## src/rtl/mux_stream_arb_pkg.sv

```systemverilog
// Shared types and helpers for the stream mux/arbiter.
// Latency: n/a (types and functions only).
// Backpressure: n/a.
// Contents: mux_mode_t (select vs round-robin), stage_t (output register state),
//           next_idx() cyclic index increment.
package mux_pkg;

  typedef enum logic {MODE_SEL, MODE_RR} mux_mode_t;

  typedef enum logic {ST_EMPTY, ST_FULL} stage_t;

  // Cyclic increment over 0..n-1; any index at or past the last wraps to 0.
  function automatic int next_idx(input int idx, input int n);
    return (idx + 1 >= n) ? 0 : idx + 1;
  endfunction

endpackage

```

## src/rtl/mux_stream_arb_if.sv

```systemverilog
// Bundle of the N-input / 1-output stream handshakes of mux_stream_arb.
// Latency: n/a (wiring only).
// Backpressure: in_ready per channel, out_ready from the consumer.
// Ports: mode/sel steer the grant; in_valid/in_data/in_ready per channel;
//        out_valid/out_data/out_ch/out_ready towards the consumer.
interface mux_stream_arb_if #(
  parameter int N_CH      = 4,
  parameter int WIDTH_BUS = 8
);
  import mux_pkg::*;

  localparam int WIDTH_SEL = $clog2(N_CH);

  mux_mode_t                          mode;
  logic [WIDTH_SEL-1:0]               sel;
  logic [N_CH-1:0]                    in_valid;
  logic [N_CH-1:0][WIDTH_BUS-1:0]     in_data;
  logic [N_CH-1:0]                    in_ready;
  logic                               out_valid;
  logic [WIDTH_BUS-1:0]               out_data;
  logic [WIDTH_SEL-1:0]               out_ch;
  logic                               out_ready;

  // slave: the mux itself; master: producers plus consumer around it.
  modport slave (
    input  mode, sel, in_valid, in_data, out_ready,
    output in_ready, out_valid, out_data, out_ch
  );

  modport master (
    output mode, sel, in_valid, in_data, out_ready,
    input  in_ready, out_valid, out_data, out_ch
  );

endinterface

```

## src/rtl/mux_stream_arb_rr_pick.sv

```systemverilog
// Cyclic priority finder: first set req bit searching upward from ptr+1, wrapping.
// Latency: combinational.
// Backpressure: none; the caller qualifies the grant.
// Ports: req (one bit per channel), ptr (last granted index) -> gnt_valid, gnt_idx.
module rr_pick
  import mux_pkg::*;
#(
  parameter int N_CH = 4
) (
  input  logic [N_CH-1:0]          req,
  input  logic [$clog2(N_CH)-1:0]  ptr,
  output logic                     gnt_valid,
  output logic [$clog2(N_CH)-1:0]  gnt_idx
);

  localparam int WIDTH_SEL = $clog2(N_CH);

  always_comb begin
    int  idx;
    logic hit;
    gnt_valid = 1'b0;
    gnt_idx   = '0;
    idx       = next_idx(int'(ptr), N_CH);
    for (int k = 0; k < N_CH; k++) begin
      // Constant-index lookup keeps the selection in range for non-power-of-two N_CH.
      hit = 1'b0;
      for (int j = 0; j < N_CH; j++) begin
        if (j == idx) hit = req[j];
      end
      if (!gnt_valid && hit) begin
        gnt_valid = 1'b1;
        gnt_idx   = WIDTH_SEL'(idx);
      end
      idx = next_idx(idx, N_CH);
    end
  end

endmodule

```

## src/rtl/mux_stream_arb.sv

```systemverilog
// N-channel stream mux with explicit-select or round-robin grant into one output register.
// Latency: 1 cycle from input handshake to out_valid.
// Backpressure: all in_ready drop while the output register is full and out_ready=0.
// Ports: clk, rst (async, active-high), bus (slave modport of mux_stream_arb_if).
module mux_stream_arb
  import mux_pkg::*;
#(
  parameter int N_CH      = 4,
  parameter int WIDTH_BUS = 8
) (
  input  logic              clk,
  input  logic              rst,
  mux_stream_arb_if.slave   bus
);

  localparam int WIDTH_SEL = $clog2(N_CH);

  stage_t                state;
  logic [WIDTH_SEL-1:0]  ptr;
  logic [WIDTH_BUS-1:0]  data_q;
  logic [WIDTH_SEL-1:0]  ch_q;

  logic                  rr_valid;
  logic [WIDTH_SEL-1:0]  rr_idx;
  logic                  gnt_valid;
  logic [WIDTH_SEL-1:0]  gnt_idx;
  logic [WIDTH_BUS-1:0]  gnt_data;
  logic                  load_en;
  logic                  xfer;

  rr_pick #(.N_CH(N_CH)) u_pick (
    .req       (bus.in_valid),
    .ptr       (ptr),
    .gnt_valid (rr_valid),
    .gnt_idx   (rr_idx)
  );

  // Mode 0 compares sel against every legal index, so an out-of-range sel
  // simply matches nothing instead of falling back to channel 0.
  always_comb begin
    gnt_valid = 1'b0;
    gnt_idx   = '0;
    if (bus.mode == MODE_RR) begin
      gnt_valid = rr_valid;
      gnt_idx   = rr_idx;
    end else begin
      for (int i = 0; i < N_CH; i++) begin
        if (bus.sel == WIDTH_SEL'(i) && bus.in_valid[i]) begin
          gnt_valid = 1'b1;
          gnt_idx   = WIDTH_SEL'(i);
        end
      end
    end
  end

  assign load_en = (state == ST_EMPTY) || bus.out_ready;
  assign xfer    = load_en && gnt_valid;

  always_comb begin
    gnt_data = '0;
    for (int i = 0; i < N_CH; i++) begin
      bus.in_ready[i] = xfer && (gnt_idx == WIDTH_SEL'(i));
      if (gnt_idx == WIDTH_SEL'(i)) gnt_data = bus.in_data[i];
    end
  end

  // ptr resets to the last channel so the first round-robin search starts at 0.
  always_ff @(posedge clk or posedge rst) begin
    if (rst) begin
      state  <= ST_EMPTY;
      data_q <= '0;
      ch_q   <= '0;
      ptr    <= WIDTH_SEL'(N_CH - 1);
    end else if (xfer) begin
      state  <= ST_FULL;
      data_q <= gnt_data;
      ch_q   <= gnt_idx;
      if (bus.mode == MODE_RR) ptr <= gnt_idx;
    end else if (bus.out_ready) begin
      // Drained with nothing new: data/channel keep their last values.
      state <= ST_EMPTY;
    end
  end

  assign bus.out_valid = (state == ST_FULL);
  assign bus.out_data  = data_q;
  assign bus.out_ch    = ch_q;

endmodule

```

## src/flat_wrapper.sv

```systemverilog
// flat-port wrapper written by rule: the top's interface ports become plain ports
module mux_stream_arb_flat import mux_pkg::*;
#(
  parameter int N_CH      = 4,
  parameter int WIDTH_BUS = 8
)
  (clk, rst, bus_mode, bus_sel, bus_in_valid, bus_in_data, bus_out_ready, bus_in_ready, bus_out_valid, bus_out_data, bus_out_ch);
  mux_stream_arb_if #(.N_CH(N_CH), .WIDTH_BUS(WIDTH_BUS)) bus_i ();
  input  logic clk;
  input  logic rst;
  input wire logic [$bits(bus_i.mode)-1:0] bus_mode;
  input wire logic [$bits(bus_i.sel)-1:0] bus_sel;
  input wire logic [$bits(bus_i.in_valid)-1:0] bus_in_valid;
  input wire logic [$bits(bus_i.in_data)-1:0] bus_in_data;
  input wire logic [$bits(bus_i.out_ready)-1:0] bus_out_ready;
  output wire logic [$bits(bus_i.in_ready)-1:0] bus_in_ready;
  output wire logic [$bits(bus_i.out_valid)-1:0] bus_out_valid;
  output wire logic [$bits(bus_i.out_data)-1:0] bus_out_data;
  output wire logic [$bits(bus_i.out_ch)-1:0] bus_out_ch;
  assign bus_i.mode = bus_mode;
  assign bus_i.sel = bus_sel;
  assign bus_i.in_valid = bus_in_valid;
  assign bus_i.in_data = bus_in_data;
  assign bus_i.out_ready = bus_out_ready;
  assign bus_in_ready = bus_i.in_ready;
  assign bus_out_valid = bus_i.out_valid;
  assign bus_out_data = bus_i.out_data;
  assign bus_out_ch = bus_i.out_ch;
  mux_stream_arb #(.N_CH(N_CH), .WIDTH_BUS(WIDTH_BUS)) u_core (.clk(clk), .rst(rst), .bus(bus_i));
endmodule
```

## config.mk

```make
export PLATFORM = asap7
export DESIGN_NAME = mux_stream_arb_flat
export DESIGN_NICKNAME = d
export VERILOG_FILES = /design/src/rtl/mux_stream_arb_pkg.sv /design/src/rtl/mux_stream_arb_if.sv /design/src/rtl/mux_stream_arb_rr_pick.sv /design/src/rtl/mux_stream_arb.sv /design/src/flat_wrapper.sv
export SDC_FILE = /design/constraint.sdc
export NUM_CORES = 1
export LEC_CHECK = 0
export BUFFER_PORTS_ARGS = -buffer_cell BUFx2_ASAP7_75t_R
export CAP_MARGIN = 20
export CORE_ASPECT_RATIO = 0.9
export CORE_MARGIN = 0.75
export CORE_UTILIZATION = 44
export CORNER = WC
export CTS_CLUSTER_DIAMETER = 25
export DETAILED_ROUTE_END_ITERATION = 8
export PLACE_DENSITY = 0.73
export SLEW_MARGIN = 20
export SYNTH_ARGS = -nofsm -noshare
export SYNTH_HDL_FRONTEND = slang
export SYNTH_SLANG_ARGS = --single-unit
```

## constraint.sdc

```tcl
# times in ps, capacitances in fF
create_clock -name clk -period 687 [get_ports clk]
set_input_delay 137.4 -clock clk [delete_from_list [all_inputs] [get_ports clk]]
set_output_delay 137.4 -clock clk [all_outputs]
set_load 5 [all_outputs]
```

## Yosys cells after proc, flatten, opt, wreduce, memory -nomap -nowiden

Cells that the tools add are included.

- Equal/unequal tests: 18
- Reductions and logical operators: 24
- Mux-type cells: 43
- $lt $le $gt $ge: 4
- Bitwise operators: 1
- Add/sub/neg operators: 4

Operators by type and width:

| kind | number |
|---|---|
| $ge 32x4->1 const B | 4 |
| $logic_not 32->1 | 4 |
| $mux 8 | 4 |
| $mux 1 | 28 |
| $mux 2 | 7 |
| $eq 2x6->1 const A | 2 |
| $logic_and 1x1->1 | 12 |
| $eq 2x5->1 const A | 2 |
| $eq 2x2->1 const B | 4 |
| $eq 2x4->1 const A | 2 |
| $add 5x1->6 const B | 1 |
| $eq 1x6->1 const A | 1 |
| $eq 2x3->1 const A | 2 |
| $mux 6 | 1 |
| $add 4x1->5 const B | 1 |
| $eq 1x5->1 const A | 1 |
| $mux 5 | 1 |
| $add 3x1->4 const B | 1 |
| $eq 1x4->1 const A | 1 |
| $eq 2x1->1 const B | 2 |
| $logic_not 2->1 | 2 |
| $mux 4 | 1 |
| $add 2x1->3 const B | 1 |
| $eq 1x3->1 const A | 1 |
| other kinds (6) | 8 |

- Flip-flop bits (word level): 13
- Logic and storage cells: 98
- Output and inout bits: 15
- Input port bits: 42

## Depth between registers and ports, before layout

Gate-level depths: netlist of the first run.

- Word-level depth: 25
- Depth in mapped cells: 9
- Mapped depth without buffers: 7

## Modules after synthesis

A second synthesis of the first run with hierarchy kept.

- Cell total of the unflattened synthesis: 138
- Area, all modules: 17.831 µm²

By module, submodules not included:

| module | instances | cells an instance | area each (µm²) |
|---|---|---|---|
| mux_stream_arb | 1 | 122 | 16.490 |
| rr_pick | 1 | 16 | 1.341 |

## Worst setup path after synthesis of the first run

Ideal clock, no wire load.

- Path type: input -> output
- Start: in bus_in_valid[1]
- End: out bus_in_ready[2]
- Setup slack: 68.5 ps
- Data arrival time: 481.1 ps
- Stages on the path: 8
- Cells stage by stage: BUFx6f -> OR5x1 -> OA31x2 -> OAI21x1 -> AO32x1 -> NOR2x1 -> BUFx2 -> AND2x2

- Longest elaborated chain between the ends: 16
- Elaborated cells on any way between the ends: 38
- Those cells by class: 1 x eq/ne; 28 x mux; 9 x reduce/logical

Ends and longest elaborated chain:

| what | line | text |
|---|---|---|
| from (decl) | flat_wrapper.sv:13 | `input wire logic [$bits(bus_i.in_valid)-1:0] bus_in_valid;` |
| $mux 1 (3 in series) | mux_stream_arb_rr_pick.sv:28 | `if (j == idx) hit = req[j];` |
| $mux 1 | mux_stream_arb_rr_pick.sv:30 | `if (!gnt_valid && hit) begin` |
| $logic_not 1->1 | mux_stream_arb_rr_pick.sv:30 |  |
| $logic_and 1x1->1 | mux_stream_arb_rr_pick.sv:30 |  |
| $mux 1 | mux_stream_arb_rr_pick.sv:30 |  |
| $logic_not 1->1 | mux_stream_arb_rr_pick.sv:30 |  |
| $logic_and 1x1->1 | mux_stream_arb_rr_pick.sv:30 |  |
| $mux 1 | mux_stream_arb_rr_pick.sv:30 |  |
| $logic_not 1->1 | mux_stream_arb_rr_pick.sv:30 |  |
| $logic_and 1x1->1 | mux_stream_arb_rr_pick.sv:30 |  |
| $mux 2 / $mux 1 (equally long branches) | mux_stream_arb_rr_pick.sv:30 |  |
| $mux 2 / $mux 1 (equally long branches) | mux_stream_arb.sv:43 | `if (bus.mode == MODE_RR) begin` |
| $eq 2x2->1 / $logic_and 1x1->1 (equally long branches) | mux_stream_arb.sv:62, mux_stream_arb.sv:57 |  |
| $logic_and 1x1->1 (*) | mux_stream_arb.sv:62 | `bus.in_ready[i] = xfer && (gnt_idx == WIDTH_SEL'(i));` |
| to (decl) | flat_wrapper.sv:16 | `output wire logic [$bits(bus_i.in_ready)-1:0] bus_in_ready;` |

Every way passes the cells marked *; elsewhere a longest branch is shown, timed or not.

## Worst setup path in the final report of the first run

- Start: reg u_core.ptr[0]
- End: out bus_in_ready[2]

- Longest elaborated chain between the ends: 22
- Elaborated cells on any way between the ends: 63
- Those cells by class: 4 x add/sub; 4 x order compare; 13 x eq/ne; 30 x mux; 12 x reduce/logical

Ends and longest elaborated chain:

| what | line | text |
|---|---|---|
| from (decl) | mux_stream_arb.sv:19 | `logic [WIDTH_SEL-1:0] ptr;` |
| from (signal assigned) | mux_stream_arb.sv:73 | `ptr <= WIDTH_SEL'(N_CH - 1);` |
| from (signal assigned) | mux_stream_arb.sv:78 | `if (bus.mode == MODE_RR) ptr <= gnt_idx;` |
| $add 2x1->3 (*) | mux_stream_arb_pkg.sv:14 | `return (idx + 1 >= n) ? 0 : idx + 1;` |
| $ge 32x4->1 | mux_stream_arb_pkg.sv:14 |  |
| $mux 3 (*) | mux_stream_arb_pkg.sv:14 |  |
| $add 3x1->4 | mux_stream_arb_pkg.sv:14 |  |
| $ge 32x4->1 | mux_stream_arb_pkg.sv:14 |  |
| $mux 4 | mux_stream_arb_pkg.sv:14 |  |
| $add 4x1->5 / $logic_not 32->1 (equally long branches) | mux_stream_arb_pkg.sv:14, mux_stream_arb_rr_pick.sv:28 |  |
| $ge 32x4->1 / $mux 1 (equally long branches) | mux_stream_arb_pkg.sv:14, mux_stream_arb_rr_pick.sv:28 |  |
| [6 not listed] | -- |  |
| $mux 1 / $logic_and 1x1->1 (equally long branches) | mux_stream_arb_rr_pick.sv:28, mux_stream_arb_rr_pick.sv:30 |  |
| $mux 1, on equally long branches | mux_stream_arb_rr_pick.sv:28, mux_stream_arb_rr_pick.sv:30 |  |
| $mux 1 / $logic_not 1->1 (equally long branches) | mux_stream_arb_rr_pick.sv:28, mux_stream_arb_rr_pick.sv:30 |  |
| $logic_and 1x1->1 | mux_stream_arb_rr_pick.sv:30 |  |
| $mux 2 / $mux 1 (equally long branches) | mux_stream_arb_rr_pick.sv:30 |  |
| $mux 2 / $mux 1 (equally long branches) | mux_stream_arb.sv:43 |  |
| $eq 2x2->1 / $logic_and 1x1->1 (equally long branches) | mux_stream_arb.sv:62, mux_stream_arb.sv:57 |  |
| $logic_and 1x1->1 (*) | mux_stream_arb.sv:62 |  |

Marked as above.

==> summary.md, run 1 <==
| Metric | Value |
|---|---|
| Status | `finished clean` |
| Top_reg_cell synth | `DFFASRHQNx1` |
| Hold Crit Class | `in -> reg` |
| Share of cells above drive strength 1 | `0.5880` |
| Row count | `22` |
| Cell Area, Synth | `about 18 µm²` |
| Post-Place Cells | `about 260` |
| Final core occ | `0.6320` |
| Non-filler cells, final | `277` |
| IO Count | `57` |
| CTS Buf Count | `3` |
| Cell count after synthesis | `about 150` |
| Worst Path Arrival | `between 500 and 600 ps` |
| Max Fclk | `1.496 GHz` |
| Synth warn | `1` |
| Final Net Count | `276` |
| Hold Violations, Final | `0` |
| # diodes | `0` |
| Least-Margin Pin Slew | `190.1 ps` |
| Fin Hold WS | `roughly 83 ps` |
| Root buf cell | `BUFx2` |
| Remaining antenna violation count | `0` |
| Sequential element share of the synthesized area | `0.2672` |
| Setup WS pre-CTS | `~32 ps` |
| Gpl congestion | `between 0.5 and 0.6` |
| Mean Syn Cell Area | `between 0.1 and 0.15 µm²` |
| Vias per cell | `~6.2` |
| Post-synthesis register bit count | `13` |
| Worst skew pair latency | `63 ps` |
| Largest net degree at the start of global routing | `14` |
| Clock Sinks | `13` |
| Max-slew headroom | `0.4059` |
| # port buffers | `56` |
| Total gr overflow | `0` |
| Tcrit/Tclk final | `0.9733` |
| Die X | `approximately 8.3 µm` |
| Fin crit period | `about 670 ps` |
| Commonest non-fill, non-tap cell in the layout | `BUFx2` |
| Total track usage | `0.08872` |
| Drt wl/cell | `around 1.7 µm` |
| DR vias | `about 1700` |
| Crit path max fanout | `6` |
| Async set-or-reset flop fraction in the synthesized netlist | `1.000` |
| Most frequent cells in the layout | `BUFx2 (74), OA21x2 (23), INVx1 (20)` |
| Max cap viols | `0` |
| Pleak | `269.5 nW` |
| Max VDD drop | `around 1.5 mV` |
| Worst Skew | `~4.0 ps` |
| First-pass GRT wire length | `~710 µm` |
| R2R setup slack | `between 100 and 150 ps` |
| Die height | `7.642 µm` |
| Final setup violation count | `0` |
| Final worst slack | `18.36 ps` |
| Total die area | `about 64 µm²` |
| CTS Buffer Depth | `2` |
| Cell variety after synth | `33` |
| Initial Utilization | `0.4564` |
| Total negative setup slack | `0 ps` |
| Setup Crit Path Kind | `reg -> out` |
| Post-CTS Hold Buffers | `0` |
| Drt total wl | `between 400 and 500 µm` |
| Clock transition at path regs | `between 40 and 50 ps` |
| First DRT Iteration DRCs | `37` |
| Power density over cell area | `between 4000 and 5000 mW/mm²` |
| Worst Setup End Kind | `primary output` |
| Core area | `around 40 µm²` |
| Data required time at the worst endpoint | `between 500 and 600 ps` |
| Detailed placement HPWL | `between 300 and 400 µm` |
| Synthesis-to-finish area growth | `38.50%` |
| Worst Setup Start Kind | `flop` |
| TritonCTS clock tree | `done` |
| Vias in the first global route | `between 1500 and 2000` |
| Drc violations | `0` |
| RSZ-0062 raised after global routing | `false` |
| Pre-antenna DRT Iters | `3` |
| Htree depth | `1` |
| Final Max Slew Viols | `0` |
power by group:
| group | switching [mW] | total [mW] | internal [mW] |
|---|---|---|---|
| clock | 0.00620 | 0.0145 | 0.00825 |
| sequential | 0.00240 | 0.0285 | 0.0261 |
| combinational | 0.0416 | 0.0815 | 0.0396 |
| total | 0.0502 | 0.124 | 0.0740 |
metal layers:
| layer | GRT usage | wire length [µm] |
|---|---|---|
| M7 | 0 | 0 |
| M6 | 0 | 0 |
| M5 | 0.03477 | 22 |
| M4 | 0.02778 | 53 |
| M3 | 0.1786 | 223 |
| M2 | 0.1906 | 165 |
synth_stat cells, types with 2 or more instances:
cell / number / area (µm²)
AND3x1: 10 / 0.8748
OAI21x1: 2 / 0.2333
NOR2x1: 5 / 0.4374
BUFx3: 3 / 0.2624
DFFASRHQNx1: 13 / 4.928
OA31x2: 2 / 0.4374
OR3x1: 6 / 0.5249
AO21x1: 5 / 0.4374
INVx1: 20 / 0.8748
AO221x1: 8 / 1.166
NAND2x1: 7 / 0.6124
OA211x2: 3 / 0.3499
AND2x2: 14 / 1.225
OR4x1: 2 / 0.2041
NOR3x1: 2 / 0.3208
OA21x2: 23 / 2.347
BUFx6f: 3 / 0.4374
OA22x2: 8 / 1.166
logic make-up (layout without fill, tap and decap cells):
family                 Yosys count  after routing  share of synthesized area
AOI/OAI and AO/OA               56             56                     0.3700
and+or+nand+nor                 50             50                     0.2506
buffers and inverters           31            101                     0.1099
DFF                             13             13                     0.2672
other                            1             13                   0.002372
state kept, by name (all words and copies together) (netlist names):
register              cells
u_core.bus.out_data       8
u_core.bus.out_ch         2
u_core.ptr                2
u_core.bus.out_valid      1
stage by stage:
stage / area (µm²) / total power [mW]
floorplan: 18.97 / 0.08915
global placement: 23.62 / 0.1013
detailed placement: 23.62 / 0.1017
CTS: 24.55 / 0.1198
global route: 25.54 / 0.1292
finish: 25.54 / 0.1244
worst max-delay path: stages, from the launching register on:
cell,delay [ps]
DFFASRHQNx1,109
BUFx6f,39
OR5x1,73
OA31x2,50
OA21x2,35
OA22x2,51
AND3x4,46
AND2x2,33
BUFx6f,29
worst paths after layout:
path | cells after the start | end | start
setup / recovery | 8 | bus_in_ready[2] | u_core.ptr[0]
hold / removal | 2 | u_core.bus.out_valid | bus_out_ready
setup reg to reg | 9 | u_core.bus.out_data[5] | u_core.ptr[0]
hold reg to reg | 1 | u_core.bus.out_valid | u_core.bus.out_valid
max in group asynchronous | 2 | u_core.ptr[1] | rst
min in group asynchronous | 2 | u_core.bus.out_data[2] | rst
area by class of cell:
| type | instances | area [µm²] |
|---|---|---|
| tap | 44 | 1.283 |
| clock buffer | 4 | 0.4228 |
| multi-input combinational | 106 | 11.62 |
| tie | 13 | 0.5686 |
| fill | 250 | 14.87 |
| sequential | 13 | 4.928 |
| timing repair buffer | 75 | 5.701 |
| inverter | 22 | 1.021 |
timing repair:
| action | 4_1_cts | 5_1_grt |
|---|---|---|
| endpoints found under the setup margin | 4 | 4 |
| cloned | 0 | 1 |
| setup buffers | 4 | 10 |
| pin swaps | 0 | 5 |
| resized for setup | 1 | 5 |
No activity file was read; power rests on OpenSTA's default activity.
==> run 2: changes to the inputs <==
PLACE_DENSITY = 0.76   (was 0.73)
clock period = 570 ps   (was 687 ps; I/O delays follow)
==> run 2 against run 1 <==
  * The run now ends with negative setup slack unresolved
  * Utilization up 1.1 points
  * Setup slack worse by 58 ps
  * Total power up 17%
  * Sequential power up 20%
  * Cell count up 2.9%
  * Clock power down 13%
  * Largest cell class unchanged
  * Critical path type unchanged
  * First-iteration DRC count down 19%
  * Via count up 2.4%
==> summary.md, run 2 (synthesis gave the netlist of run 1 again) <==
| Metric | Value |
|---|---|
| Status | `complete, but fails checks` |
| Failing checks | `negative setup slack` |
| Post-Place Cells | `roughly 280` |
| Worst skew pair latency | `62 ps` |
| Max-slew headroom | `0.3982` |
| Synthesis-to-finish area growth | `40.87%` |
| # port buffers | `56` |
| Internal power | `between 80 and 90 µW` |
| Pleak | `279.3 nW` |
| Largest register FFs | `8` |
| Remaining antenna violation count | `0` |
| Most frequent cells in the layout | `BUFx2 (80), OA21x2 (23), INVx1 (20)` |
| Least-Margin Pin Slew | `a little under 200 ps` |
| Fill count | `between 200 and 250` |
| Worst Skew | `between 4 and 5 ps` |
| # diodes | `0` |
| Commonest non-fill, non-tap cell in the layout | `BUFx2` |
| DP Area | `24.93 µm²` |
| Total track usage | `0.08577` |
| Drt wl/cell | `between 1.5 and 2 µm` |
| Initial Utilization | `0.4564` |
| CTS Buf Count | `3` |
| Share of cells above drive strength 1 | `0.5934` |
| Vias in the first global route | `1643` |
| Vias per cell | `about 6.2` |
| Worst Setup Start Kind | `flop` |
| NetSw | `59.03 µW` |
| Root buf cell | `BUFx2` |
| Pre-antenna DRT Iters | `4` |
| Fin Hold WS | `~61 ps` |
| DR vias | `roughly 1800` |
| Max cap viols | `0` |
| Drt total wl | `around 430 µm` |
| Sw Ratio | `0.4064` |
| Final Net Count | `284` |
| Total die area | `~64 µm²` |
| Worst Path Arrival | `between 400 and 500 ps` |
| First-pass GRT wire length | `just under 700 µm` |
| Total gr overflow | `0` |
| RSZ-0062 raised after global routing | `true` |
| Clock transition at path regs | `39 ps` |
| IO Count | `57` |
| CTS Buffer Depth | `2` |
| Clock Sinks | `13` |
| Row count | `22` |
| Core area | `between 40 and 50 µm²` |
| Final Max Slew Viols | `0` |
| Sequential share of power | `0.236` |
| Drc violations | `0` |
| Hold Violations, Final | `0` |
| Tcrit/Tclk final | `1.070` |
| Detailed placement HPWL | `354.1 µm` |
| Htree depth | `1` |
| Data required time at the worst endpoint | `456 ps` |
| Hold Crit Class | `in -> reg` |
| Non-filler cells, final | `285` |
| Die X | `about 8.3 µm` |
| Worst Setup End Kind | `primary output` |
| Gpl congestion | `between 0.5 and 0.6` |
| Crit path max fanout | `7` |
| Power density over cell area | `between 5000 and 6000 mW/mm²` |
| TritonCTS clock tree | `done` |
| Combinational share of power | `0.677` |
| Fin crit period | `around 610 ps` |
| Clock share of power | `0.087` |
| Max Fclk | `between 1.5 and 2 GHz` |
| Largest net degree at the start of global routing | `14` |
| Max VDD drop | `between 1.5 and 2 mV` |
| Die height | `7.642 µm` |
| Setup Crit Path Kind | `reg -> out` |
| Final worst slack | `-39.94 ps` |
| Final setup violation count | `4` |
| Fin area | `about 26 µm²` |
| First DRT Iteration DRCs | `30` |
## run 2: cell count changes in the layout (fill, tap and decap cells not counted), sizes merged
cell  delta
BUF      +8
## run 2: layer usage
| metal | GRT usage | vias up | wire [µm] |
|---|---|---|---|
| M5 | 0.03616 | 0 | 32 |
| M3 | 0.1597 | 121 | 183 |
| M4 | 0.02579 | 35 | 44 |
| M6 | 0 | 0 | 0 |
| M1 | - | 708 | - |
| M7 | 0 | - | 0 |
| M2 | 0.1982 | 906 | 168 |
## run 2: what timing repair did
action / 4_1_cts / 5_1_grt
hold buffers: 0 / 0
endpoints found under the setup margin: 4 / 4
setup buffers: 4 / 0
resized for setup: 10 / 0
gates cloned: 1 / 0
pin swaps: 7 / 4
## run 2: area by class of cell
type,count,area [µm²],share of cell area
sequential,13,4.928,0.1897
tie,13,0.5686,0.02189
tap,44,1.283,0.04938
timing repair buffer,83,6.386,0.2458
clock buffer,4,0.2916,0.01122
inverter,22,1.021,0.03928
multi-input combinational,106,11.50,0.4428
## run 2: worst max-delay path, stage by stage (launching register included)
cell and delay [ps]:
DFFASRHQNx1 98, BUFx6f 39, OR5x1 71, OA31x2 49, OA21x2 34, OA22x2 48
AND2x2 37, NOR2x1 18, BUFx3 38
## run 2: final timing paths
kind	from	endpoint	slack (ps)	cells past startpoint
max	u_core.ptr[1]	bus_in_ready[1]	-40	8
min	bus_out_ready	u_core.bus.out_valid	61	2
max reg2reg	u_core.ptr[0]	u_core.ptr[1]	46	11
min reg2reg	u_core.bus.out_valid	u_core.bus.out_valid	90	1
max in group asynchronous	rst	u_core.ptr[1]	386	2
min in group asynchronous	rst	u_core.bus.out_data[4]	92	2
## run 2: power groups by stage
stage	Clock [mW]	Sequential [mW]	Combinational [mW]
3_5_place_dp	0	0.0372	0.0906
2_1_floorplan	0	0.0351	0.0723
6_report	0.0126	0.0343	0.0984
3_3_place_gp	0	0.0371	0.0904
5_1_grt	0.0137	0.0347	0.103
4_1_cts	0.0129	0.0344	0.0986
## run 2: per-stage QoR
step / setup TNS (ps) / power [mW] / utilization / setup WS (ps)
global placement: 0 / 0.1275 / 0.6169 / 2.860
detailed placement: 0 / 0.1278 / 0.6169 / 1.869
finish: -156.7 / 0.1452 / 0.6429 / -39.94
global route: -223.7 / 0.1517 / 0.6429 / -57.04
floorplan: 0 / 0.1074 / - / 1.409
CTS: -158.8 / 0.1458 / 0.6429 / -42.63
